<file path="config.mk">
export PLATFORM = asap7
export DESIGN_NAME = button_event_tx
export DESIGN_NICKNAME = d
export VERILOG_FILES = /design/src/rtl/reaction_pkg.sv /design/src/rtl/button_event_tx_sync_debounce.sv /design/src/rtl/button_event_tx.sv
export SDC_FILE = /design/constraint.sdc
export NUM_CORES = 1
export LEC_CHECK = 0
export BUFFER_PORTS_ARGS = -buffer_cell BUFx3_ASAP7_75t_R
export CORE_MARGIN = 1.2
export CORE_UTILIZATION = 34
export CORNER = TC
export CTS_CLUSTER_SIZE = 30
export DETAILED_ROUTE_END_ITERATION = 10
export PLACE_DENSITY = 0.59
export RECOVER_POWER = 25
export SETUP_SLACK_MARGIN = 10.0
export SYNTH_ARGS = -nofsm -noshare
export SYNTH_HDL_FRONTEND = slang
export SYNTH_SLANG_ARGS = --single-unit
</file>
<file path="constraint.sdc">
# times in ps, capacitances in fF
create_clock -name clk -period 760 [get_ports clk]
set_clock_uncertainty 15 [all_clocks]
set_input_delay 152 -clock clk [delete_from_list [all_inputs] [get_ports clk]]
set_output_delay 152 -clock clk [all_outputs]
set_load 1 [all_outputs]
</file>
<file path="src/rtl/reaction_pkg.sv">
// reaction_pkg: shared types and default sizing for the button front end
// of the reaction game.
package reaction_pkg;

    // Press-tracking states of the button front end.
    typedef enum logic [1:0] {
        IDLE         = 2'd0,
        PRESS_PEND   = 2'd1,
        HELD         = 2'd2,
        RELEASE_PEND = 2'd3
    } btn_state_t;

    // The game core measures reaction time in 4-bit tick counts.
    localparam int DEFAULT_HOLD_W          = 4;
    localparam int DEFAULT_DEBOUNCE_CYCLES = 1000;
    localparam int DEFAULT_TICK_DIV        = 1000;
    localparam int DEFAULT_LONG_TICKS      = 8;

endpackage

</file>
<file path="src/rtl/button_event_tx_sync_debounce.sv">
// sync_debounce: two-flop synchroniser for the raw button pin followed by a
// stability counter. The debounced level only moves after the synchronised
// input has disagreed with it for DEBOUNCE_CYCLES consecutive cycles.
// settle_o is high in the cycle before the level toggles so the owning FSM
// can change state on the same edge as the level.
module sync_debounce
    import reaction_pkg::*;
#(
    parameter int DEBOUNCE_CYCLES = DEFAULT_DEBOUNCE_CYCLES
) (
    input  logic clk,
    input  logic reset,
    input  logic button_raw_i,
    output logic sync_o,
    output logic settle_o,
    output logic level_o,
    output logic rise_o,
    output logic fall_o
);

    localparam int CNT_W = $clog2(DEBOUNCE_CYCLES + 1);
    localparam logic [CNT_W-1:0] CNT_LAST = CNT_W'(DEBOUNCE_CYCLES - 1);

    logic             sync1_q;
    logic             sync2_q;
    logic             level_q;
    logic             rise_q;
    logic             fall_q;
    logic [CNT_W-1:0] cnt_q;
    logic [CNT_W-1:0] cnt_d;
    logic             differ;
    logic             settle;

    assign differ = (sync2_q != level_q);
    assign settle = differ && (cnt_q == CNT_LAST);

    // Bring the asynchronous pin into the clock domain through two flops.
    always_ff @(posedge clk) begin
        if (reset) begin
            sync1_q <= 1'b0;
            sync2_q <= 1'b0;
        end else begin
            sync1_q <= button_raw_i;
            sync2_q <= sync1_q;
        end
    end

    // Count consecutive disagreeing cycles; any agreement or a completed count restarts from zero.
    always_comb begin
        cnt_d = '0;
        if (differ && !settle) begin
            cnt_d = cnt_q + CNT_W'(1);
        end
    end

    // Commit the new level and its edge strobe on the edge after the count completes.
    always_ff @(posedge clk) begin
        if (reset) begin
            cnt_q   <= '0;
            level_q <= 1'b0;
            rise_q  <= 1'b0;
            fall_q  <= 1'b0;
        end else begin
            cnt_q   <= cnt_d;
            level_q <= level_q ^ settle;
            rise_q  <= settle & ~level_q;
            fall_q  <= settle & level_q;
        end
    end

    assign sync_o   = sync2_q;
    assign settle_o = settle;
    assign level_o  = level_q;
    assign rise_o   = rise_q;
    assign fall_o   = fall_q;

endmodule

</file>
<file path="src/rtl/button_event_tx.sv">
// button_event_tx: debounced push-button front end for the reaction game.
// Emits clean press/release pulses and, for every completed press, a
// hold-duration event (in saturating ticks) on a valid/ready channel.
// Build option: define LONG_PRESS_EN to add the LONG_TICKS parameter and a
// one-cycle long_press output when a hold reaches LONG_TICKS ticks.
module button_event_tx
    import reaction_pkg::*;
#(
    parameter int DEBOUNCE_CYCLES = DEFAULT_DEBOUNCE_CYCLES,
    parameter int TICK_DIV        = DEFAULT_TICK_DIV,
`ifdef LONG_PRESS_EN
    parameter int LONG_TICKS      = DEFAULT_LONG_TICKS,
`endif
    parameter int HOLD_W          = DEFAULT_HOLD_W
) (
    input  logic              clk,
    input  logic              reset,
    input  logic              button_raw,
    output logic              button_level,
    output logic              press_pulse,
    output logic              release_pulse,
    output logic              evt_valid,
    input  logic              evt_ready,
    output logic [HOLD_W-1:0] evt_ticks,
`ifdef LONG_PRESS_EN
    output logic              long_press,
`endif
    output logic              evt_overflow
);

    localparam int PRE_W = $clog2(TICK_DIV + 1);
    localparam logic [PRE_W-1:0]  PRE_LAST = PRE_W'(TICK_DIV - 1);
    localparam logic [HOLD_W-1:0] HOLD_MAX = '1;

    btn_state_t        state_q;
    btn_state_t        state_d;
    logic              syncLevel;
    logic              settle;
    logic              enterHeld;
    logic              inHold;
    logic              issueEvt;
    logic              tickFire;
    logic              evtAccept;
    logic [PRE_W-1:0]  presc_q;
    logic [HOLD_W-1:0] holdCnt_q;
    logic              evtValid_q;
    logic [HOLD_W-1:0] evtTicks_q;
    logic              evtOverflow_q;

    sync_debounce #(
        .DEBOUNCE_CYCLES(DEBOUNCE_CYCLES)
    ) u_sync_debounce (
        .clk         (clk),
        .reset       (reset),
        .button_raw_i(button_raw),
        .sync_o      (syncLevel),
        .settle_o    (settle),
        .level_o     (button_level),
        .rise_o      (press_pulse),
        .fall_o      (release_pulse)
    );

    // Press-tracking state register.
    always_ff @(posedge clk) begin
        if (reset) begin
            state_q <= IDLE;
        end else begin
            state_q <= state_d;
        end
    end

    // Follow the synchronised pin; only a completed debounce count moves between IDLE and HELD.
    always_comb begin
        state_d = state_q;
        unique case (state_q)
            IDLE: begin
                if (syncLevel) state_d = PRESS_PEND;
            end
            PRESS_PEND: begin
                if (!syncLevel)  state_d = IDLE;
                else if (settle) state_d = HELD;
            end
            HELD: begin
                if (!syncLevel) state_d = RELEASE_PEND;
            end
            RELEASE_PEND: begin
                if (syncLevel)   state_d = HELD;
                else if (settle) state_d = IDLE;
            end
            default: state_d = IDLE;
        endcase
    end

    // Decode the state into the strobes that drive hold timing and event issue.
    always_comb begin
        enterHeld = (state_q == PRESS_PEND) && syncLevel && settle;
        inHold    = (state_q == HELD) || (state_q == RELEASE_PEND);
        issueEvt  = (state_q == RELEASE_PEND) && !syncLevel && settle;
        tickFire  = inHold && (presc_q == PRE_LAST);
        evtAccept = evtValid_q && evt_ready;
    end

    // Measure the hold in ticks of TICK_DIV cycles, restarting at each new press and saturating.
    always_ff @(posedge clk) begin
        if (reset || enterHeld) begin
            presc_q   <= '0;
            holdCnt_q <= '0;
        end else if (inHold) begin
            if (tickFire) begin
                presc_q <= '0;
                if (holdCnt_q != HOLD_MAX) begin
                    holdCnt_q <= holdCnt_q + HOLD_W'(1);
                end
            end else begin
                presc_q <= presc_q + PRE_W'(1);
            end
        end
    end

    // Load a finished press into the event slot, or drop it and flag overflow if the slot is still owned.
    always_ff @(posedge clk) begin
        if (reset) begin
            evtValid_q    <= 1'b0;
            evtTicks_q    <= '0;
            evtOverflow_q <= 1'b0;
        end else if (issueEvt) begin
            if (!evtValid_q || evtAccept) begin
                evtValid_q <= 1'b1;
                evtTicks_q <= holdCnt_q;
            end else begin
                evtOverflow_q <= 1'b1;
            end
        end else if (evtAccept) begin
            evtValid_q <= 1'b0;
        end
    end

    assign evt_valid    = evtValid_q;
    assign evt_ticks    = evtTicks_q;
    assign evt_overflow = evtOverflow_q;

`ifdef LONG_PRESS_EN
    logic longPress_q;

    // Pulse once on the tick that carries the hold count up to LONG_TICKS.
    always_ff @(posedge clk) begin
        if (reset) begin
            longPress_q <= 1'b0;
        end else begin
            longPress_q <= tickFire && (holdCnt_q != HOLD_MAX) &&
                           (32'(holdCnt_q) == 32'(LONG_TICKS - 1));
        end
    end

    assign long_press = longPress_q;
`else
    // Without long-press detection the hold count only feeds the event slot.
`endif

endmodule

</file>
==> results.yml, run 1 <==
run_status:
  status: "finished, final reports clean"
placement:
  place_inst: 241
  placed_cell_area_sq_um: 26.1
  hpwl_um: 257
  port_buffers: 12
  routabilityCongestion: 0.513
detailed_routing:
  wl_m3_um: 166
  via_per_inst: 6.06
  first_pass_iters: 2
  postRouteAntennaNets: 0
  num_vias: 1508
  drc: 0
  wire_per_inst_um: 1.45
  m2_length_um: 163
  wl_m4_um: 19
  drt_iter0_markers: 46
  wirelength_um: 360
hold_path:
  whs_endpoint: "u_sync_debounce.sync_o"
  hold_start: "u_sync_debounce.sync1_q"
  hp-class: "reg2reg"
  hold_path_depth: 1
synth:
  synth_top_cell_by_area: "DFFHQNx1"
  syn_inst: 177
  yosysSeqAreaShare_pct: 44.7
  ys_types: 25
  synth_area_sq_um: 24.1
  ys_ff_latch: 37
  syn_nets: 181
  netlist_top_cells_area: "DFFHQNx1 45%, AND3x1 5.8%, XOR2x2 5.3%"
  avgSynthCellArea_sq_um: 0.136
  ys_warn_count: 1
  synth_top_area_share_pct: 44.7
global_routing:
  first_global_vias: 1423
  grt-ovfl-total: 0
  grt_pass1_wl_um: 607
  grt_max_degree: 15
  grt_usage_pct: 4.10
sta:
  worst_pin_slew_ps: 72.0
  maxSlewHeadroom_pct: 77.5
  hold_ws_ps: 34.4
  hold_viol: 0
  maxSlewViolCount: 0
  setup_viol: 0
  period_share_pct: 45.5
  rsz0062_at_grt: "false"
  tns_ps: 0
  max_freq_mhz: 2890
  min_period_ps: 346
die:
  die_area_sq_um: 117
  row_count: 30
  chipHeight_um: 10.8
  coreArea_sq_um: 67.8
  start_util_pct: 35.6
  ios: 13
  die_w_um: 10.8
cts:
  clk_pin_slew_ps: 34
  cts_resized: 0
  cts_tree: "built"
  post-cts-setup-buffers: 0
  clk_path_buf_depth: 2
  cts-htree-levels: 2
  cts_buffers: 5
  ctsHoldBuffers: 0
  insertion_delay_ps: 53
  clock_sinks: 37
  root_buffer: "BUFx2"
cells_and_area:
  postLayoutCellArea_sq_um: 26.8
  n_antenna_cell: 0
  layout-drive-gt1-share_pct: 29.6
  area_growth_pct: 10.9
  nets: 192
  num-fill-cells: 335
  instances_no_fill: 249
critical_path:
  rr_worst_depth: 4
  start_kind: "flip-flop"
  required_ps: 593
  end_kind: "output pin"
  startpoint: "u_sync_debounce.level_o"
  crit_fanout: 6
  worstPathArrival_ps: 179
  path_class: "reg2out"
  r2r-end: "presc_q[7]"
  r2r_slack_ps: 459
  reg2reg_from: "state_q[1]"
pwr:
  p_leak_nw: 23.9
  powerDensity_mw_per_mm2: 3360
  peakVddDrop_v: 0.000763
flow_run:
  cap_violations: 0
metal layers:
layer	global-route usage (%)	vias to the layer above	part of all wire (%)
M1	-	637	-
M2	9.26	815	45
M3	7.59	41	46
M4	1.56	15	5.3
M5	1.62	0	3.1
M6	0	0	0
M7	0	-	0
synth_stat cells, drive strengths merged:
| cell | n |
|---|---|
| OAI21 | 8 |
| NOR2 | 5 |
| INV | 19 |
| AOI21 | 1 |
| BUF | 8 |
| DFFHQN | 37 |
| OA31 | 1 |
| OA21 | 6 |
| OR2 | 6 |
| OA211 | 7 |
| XOR2 | 8 |
| AND4 | 4 |
| OR4 | 10 |
| AND5 | 2 |
| AO21 | 2 |
| OR3 | 12 |
| XNOR2 | 1 |
| AND2 | 7 |
| NAND2 | 10 |
| AND3 | 17 |
| OR5 | 6 |
worst max-delay path, stage by stage (launching register included):
cell and delay, ps:
DFFHQNx1 77, INVx1 26, BUFx3 23
flip-flops by register name (all words and copies together) (netlist names):
| signal | flops |
|---|---|
| u_sync_debounce.rise_o | 1 |
| evt_valid | 1 |
| state_q | 2 |
| holdCnt_q | 4 |
| u_sync_debounce.sync1_q | 1 |
| presc_q | 10 |
| u_sync_debounce.sync_o | 1 |
| u_sync_debounce.fall_o | 1 |
| u_sync_debounce.level_o | 1 |
| u_sync_debounce.cnt_q | 10 |
| evt_ticks | 4 |
| evt_overflow | 1 |
kinds of logic (layout without fill, tap and decap cells):
family / after synthesis / after routing / share of synthesized area [%]
flops: 37 / 37 / 44.7
simple gates: 79 / 79 / 30.7
xor+xnor: 9 / 9 / 6.05
buf+inv: 27 / 39 / 6.65
compound gates: 25 / 25 / 11.9
final cells by class:
| class | instances | area (sq um) | area share [%] |
|---|---|---|---|
| multi-input combinational | 113 | 11.7 | 43.8 |
| tap | 60 | 1.75 | 6.54 |
| timing repair buffer | 12 | 1.04 | 3.87 |
| clock inverter | 1 | 0.0729 | 0.272 |
| sequential | 37 | 10.8 | 40.3 |
| inverter | 19 | 0.831 | 3.11 |
| clock buffer | 7 | 0.554 | 2.07 |
where the power goes:
group / internal, mW / total [mW] / switching [mW]
logic: 0.000862 / 0.00200 / 0.00112
registers: 0.0573 / 0.0576 / 0.000274
clock network: 0.0109 / 0.0302 / 0.0193
layout by cell type (no fill, tap or decap), types with 2 or more instances in the layout:
master    count
DFFHQNx1     37
INVx1        19
AND3x1       16
OR3x1        12
BUFx3        11
NAND2x1      10
OR4x1        10
OAI21x1       8
XOR2x2        8
AND2x2        7
OA211x2       7
BUFx2         7
OR5x1         6
OA21x2        6
OR2x2         5
NOR2x1        5
AND4x1        4
AO21x1        2
AND5x1        2
how the worst max path moves through the flow:
stage | slack (ps) | to | cells after the start
floorplan | 466 | evt_ticks[0] | 4
global placement | 418 | presc_q[6] | 4
detailed placement | 415 | presc_q[6] | 4
CTS | 411 | button_level | 2
global route | 404 | button_level | 2
finish | 414 | button_level | 2
per-stage QoR:
step	setup slack [ps]	total power, mW	utilization, %
floorplan	466	0.0617	-
global placement	418	0.0622	38.6
detailed placement	415	0.0622	38.6
CTS	411	0.0905	39.5
global route	404	0.0921	39.5
finish	414	0.0898	39.5
(Power assumes the default switching activity.)
==> inputs of run 2 (changes only) <==
Clock period 760 ps to 351 ps, I/O delays scaled along.
==> run 2 against run 1 <==
Flip-flop and latch count unchanged. Die area unchanged. Power increased by 110%. Clock-buffer cell count increased by 1. Register-to-register slack got worse by 400 ps. Global-route usage decreased by 0.12 points. Via count increased by 0.73%. Sequential power increased by 120%. Sequential share of layout area increased by 0.11 points. Clock power increased by 100%. Critical endpoint is now presc_q[7]. Highest routed layer unchanged.
==> results.yml, run 2 (synthesized netlist as in run 1, its figures left out) <==
run_status:
  status: "finished, final reports clean"
critical_path:
  crit_fanout: 9
  start_kind: "flip-flop"
  required_ps: 376
  path_class: "reg2reg"
  worstPathArrival_ps: 316
  cp_slowest_cell: "DFFHQNx1"
  end_kind: "flip-flop"
  crit_chain: "OR4x1 -> OR5x1 -> XOR2x2 -> AND3x1"
  cpPeakStageDelay_ps: 69
cells_and_area:
  reg_top3: "presc_q (10), u_sync_debounce.cnt_q (10)"
  area_growth_pct: 10.6
  utilization_pct: 39.4
  final_cell_mix: "37 x DFFHQNx1, 19 x INVx1, 17 x BUFx2"
  instances_no_fill: 250
  nets: 193
  postLayoutCellArea_sq_um: 26.7
  layout-drive-gt1-share_pct: 30.0
  layout.cells.most_common: "DFFHQNx1"
  n_antenna_cell: 0
sta:
  fin_ws_ps: 60.0
  rsz0062_at_grt: "false"
  min_period_ps: 291
  max_freq_mhz: 3440
  maxSlewViolCount: 0
  maxSlewHeadroom_pct: 75.8
  hold_ws_ps: 14.3
  period_share_pct: 82.9
  tns_ps: 0
  hold_viol: 0
  worst_pin_slew_ps: 77.4
  setup_viol: 0
cts:
  ctsHoldBuffers: 0
  clock_sinks: 37
  root_buffer: "BUFx2"
  cts_resized: 0
  insertion_delay_ps: 52
  post-cts-setup-buffers: 0
  cts-htree-levels: 2
  cts_tree: "built"
  clk_path_buf_depth: 2
  cts_buffers: 5
  clk_pin_slew_ps: 33
pwr:
  p_leak_nw: 23.5
  powerDensity_mw_per_mm2: 7140
  peakVddDrop_v: 0.00136
  total_power_mw: 0.191
placement:
  post-place-ws_ps: 61.2
  hpwl_um: 254
  placed_cell_area_sq_um: 26.2
  routabilityCongestion: 0.525
  place_inst: 242
  port_buffers: 12
flow_run:
  cap_violations: 0
detailed_routing:
  via_per_inst: 6.08
  drc: 0
  postRouteAntennaNets: 0
  first_pass_iters: 3
  drt_iter0_markers: 53
  wirelength_um: 351
  num_vias: 1519
  wire_per_inst_um: 1.40
die:
  ios: 13
  die_w_um: 10.8
  die_area_sq_um: 117
  chipHeight_um: 10.8
  coreArea_sq_um: 67.8
  row_count: 30
  start_util_pct: 35.6
global_routing:
  first_global_vias: 1412
  grt_usage_pct: 3.98
  grt-ovfl-total: 0
  grt_max_degree: 15
  grt_pass1_wl_um: 587
hold_path:
  hp-class: "in2reg"
[run 2: final timing paths]
path,startpoint,cells after the start,slack [ps],to
max,presc_q[0],4,60,presc_q[7]
min,reset,2,14,state_q[1]
max reg2reg,presc_q[0],4,60,presc_q[7]
min reg2reg,u_sync_debounce.sync1_q,1,33,u_sync_debounce.sync_o
[run 2: layer usage]
metal / share of wire, % / wire [um] / vias to the layer above / GRT usage (%)
M1: - / - / 640 / -
M2: 46 / 161 / 831 / 8.77
M3: 47 / 165 / 38 / 7.32
M4: 4.6 / 16 / 10 / 1.77
M5: 2.3 / 8 / 0 / 1.62
M6: 0 / 0 / 0 / 0
M7: 0 / 0 / - / 0
[run 2: worst max-delay path, delay by kind of cell (launching register included)]
kind	cells	cell delay, ps
xor+xnor	1	39
flops	1	69
simple gates	3	155
[run 2: report_power, final]
part           switching [mW]  leakage [nW]  internal [mW]
Sequential           0.000598          8.11          0.124
Clock                  0.0387         0.546         0.0229
Combinational         0.00245          14.9        0.00187
[run 2: area by class of cell]
cell class | count | area (sq um)
Clock buffer | 8 | 0.583
Fill cell | 343 | 41.1
Inverter | 19 | 0.831
Multi-Input combinational cell | 113 | 11.7
Sequential cell | 37 | 10.8
Tap cell | 60 | 1.75
Timing Repair Buffer | 13 | 1.01
==> inputs of run 3 (changes only) <==
Settings changed: PLACE_DENSITY 0.59 to 0.61.
Clock period 351 ps to 240 ps, I/O delays scaled along.
==> run 3 against run 2 <==
Die area unchanged. Cell count up 20%. The run now ends with setup timing unresolved. First-iteration DRC count down 26%. Worst hold slack lost 11 ps. Clock power rose by 95%.
==> results.yml, run 3 (synthesized netlist as in run 1, its figures left out) <==
flow_run:
  cap_violations: 0
sta:
  maxSlewHeadroom_pct: 82.6
  worst_pin_slew_ps: 55.8
  setup_viol: 22
  min_period_ps: 263
  rsz0062_at_grt: "true"
  period_share_pct: 109
  max_freq_mhz: 3810
  hold_viol: 0
  hold_ws_ps: 3.13
  fin_ws_ps: -22.6
  maxSlewViolCount: 0
cells_and_area:
  layout-drive-gt1-share_pct: 46.4
  final_cell_mix: "48 x BUFx3, 37 x DFFHQNx1, 18 x INVx1"
  layout.cells.most_common: "BUFx3"
  nets: 242
  area_growth_pct: 33.7
  reg_top3: "presc_q (10), u_sync_debounce.cnt_q (10)"
  instances_no_fill: 299
  utilization_pct: 47.5
  n_antenna_cell: 0
cts:
  root_buffer: "BUFx2"
  cts_tree: "built"
  cts_buffers: 5
  cts-htree-levels: 2
  clk_pin_slew_ps: 31
  clk_path_buf_depth: 2
  clock_sinks: 37
  insertion_delay_ps: 53
detailed_routing:
  wire_per_inst_um: 1.37
  drt_iter0_markers: 39
  wirelength_um: 409
  num_vias: 1788
  postRouteAntennaNets: 0
  drc: 0
  via_per_inst: 5.98
  first_pass_iters: 2
critical_path:
  crit_chain: "OR4x2 -> OR5x1 -> OAI21x1 -> AND3x2"
  path_delay_family: "simple AND/OR/NAND/NOR gates"
  cp_slowest_cell: "OR5x1"
  worstPathArrival_ps: 289
  cpPeakStageDelay_ps: 69
  crit_fanout: 8
  start_kind: "flip-flop"
  end_kind: "flip-flop"
  required_ps: 266
  path_class: "reg2reg"
  worst-path-buf-inv: 0
die:
  start_util_pct: 35.6
  row_count: 30
  chipHeight_um: 10.8
  coreArea_sq_um: 67.8
  die_area_sq_um: 117
  die_w_um: 10.8
  ios: 13
global_routing:
  grt_pass1_wl_um: 706
  grt_usage_pct: 4.74
  grt_max_degree: 12
  grt-ovfl-total: 0
  first_global_vias: 1672
pwr:
  powerDensity_mw_per_mm2: 9710
  peakVddDrop_v: 0.00259
  p_leak_nw: 35.7
hold_path:
  hp-class: "in2reg"
run_status:
  violations: "setup timing"
  status: "complete, but fails checks"
placement:
  hpwl_um: 280
  routabilityCongestion: 0.549
  port_buffers: 12
  place_inst: 274
-- run 3: cell types whose count changed in the layout (fill, tap and decap cells not counted), moves of 2 or more --
cell	delta
AND2x2	-3
AND2x4	+3
BUFx10	+2
BUFx2	-6
BUFx3	+44
BUFx6f	+8
-- run 3: final cells by class --
class	instances	area, sq um
Fill cell	333	35.6
Multi-Input combinational cell	114	12.3
Sequential cell	37	10.8
Timing Repair Buffer	61	5.73
Tap cell	60	1.75
Clock buffer	8	0.846
Inverter	19	0.846
-- run 3: timing repair --
item | in CTS | in global routing
setup buffers | 12 | 2
hold buffers | 3 | 0
cloned | 1 | 0
resized for setup | 7 | 4
pin swaps | 24 | 14
hold endpoints to repair | 3 | 0
endpoints found under the setup margin | 35 | 35
-- run 3: final timing paths --
| check | from | end | slack, ps | cells past startpoint |
|---|---|---|---|---|
| max | presc_q[2] | holdCnt_q[2] | -23 | 4 |
| min | reset | state_q[1] | 3 | 3 |
| max reg2reg | presc_q[2] | holdCnt_q[2] | -23 | 4 |
| min reg2reg | u_sync_debounce.sync1_q | u_sync_debounce.sync_o | 32 | 1 |
-- run 3: report_power, final --
| part | internal (mW) | total (mW) | switching (mW) |
|---|---|---|---|
| clock | 0.0600 | 0.120 | 0.0598 |
| combinational | 0.00603 | 0.0110 | 0.00497 |
| sequential | 0.181 | 0.182 | 0.000592 |
| total | 0.248 | 0.313 | 0.0654 |
-- run 3: worst reg2reg max path: cells and delay by family, from the launching register on --
| kind | cells | stage delay, ps |
|---|---|---|
| and+or+nand+nor | 3 | 159 |
| DFF | 1 | 59 |
| AOI/OAI and AO/OA | 1 | 19 |
-- run 3: per-layer routing --
layer  wire length (um)  track usage, %  vias to the layer above  part of all wire (%)
M4                   27            1.77                       12                   6.6
M2                  181            10.8                      971                    44
M3                  188            8.70                       65                    46
M7                    0               0                        -                     0
M6                    0               0                        0                     0
M5                   12            1.91                        0                   2.9
M1                    -               -                      740                     -
-- run 3: per-stage QoR --
stage | total power, mW | TNS (ps) | instance area, sq um | setup slack (ps)
global placement | 0.199 | -259 | 29.3 | -20.9
finish | 0.313 | -227 | 32.2 | -22.6
CTS | 0.314 | -201 | 31.9 | -21.8
global route | 0.319 | -377 | 32.2 | -28.8
floorplan | 0.196 | -448 | 24.5 | -38.1
detailed placement | 0.199 | -298 | 29.3 | -24.6
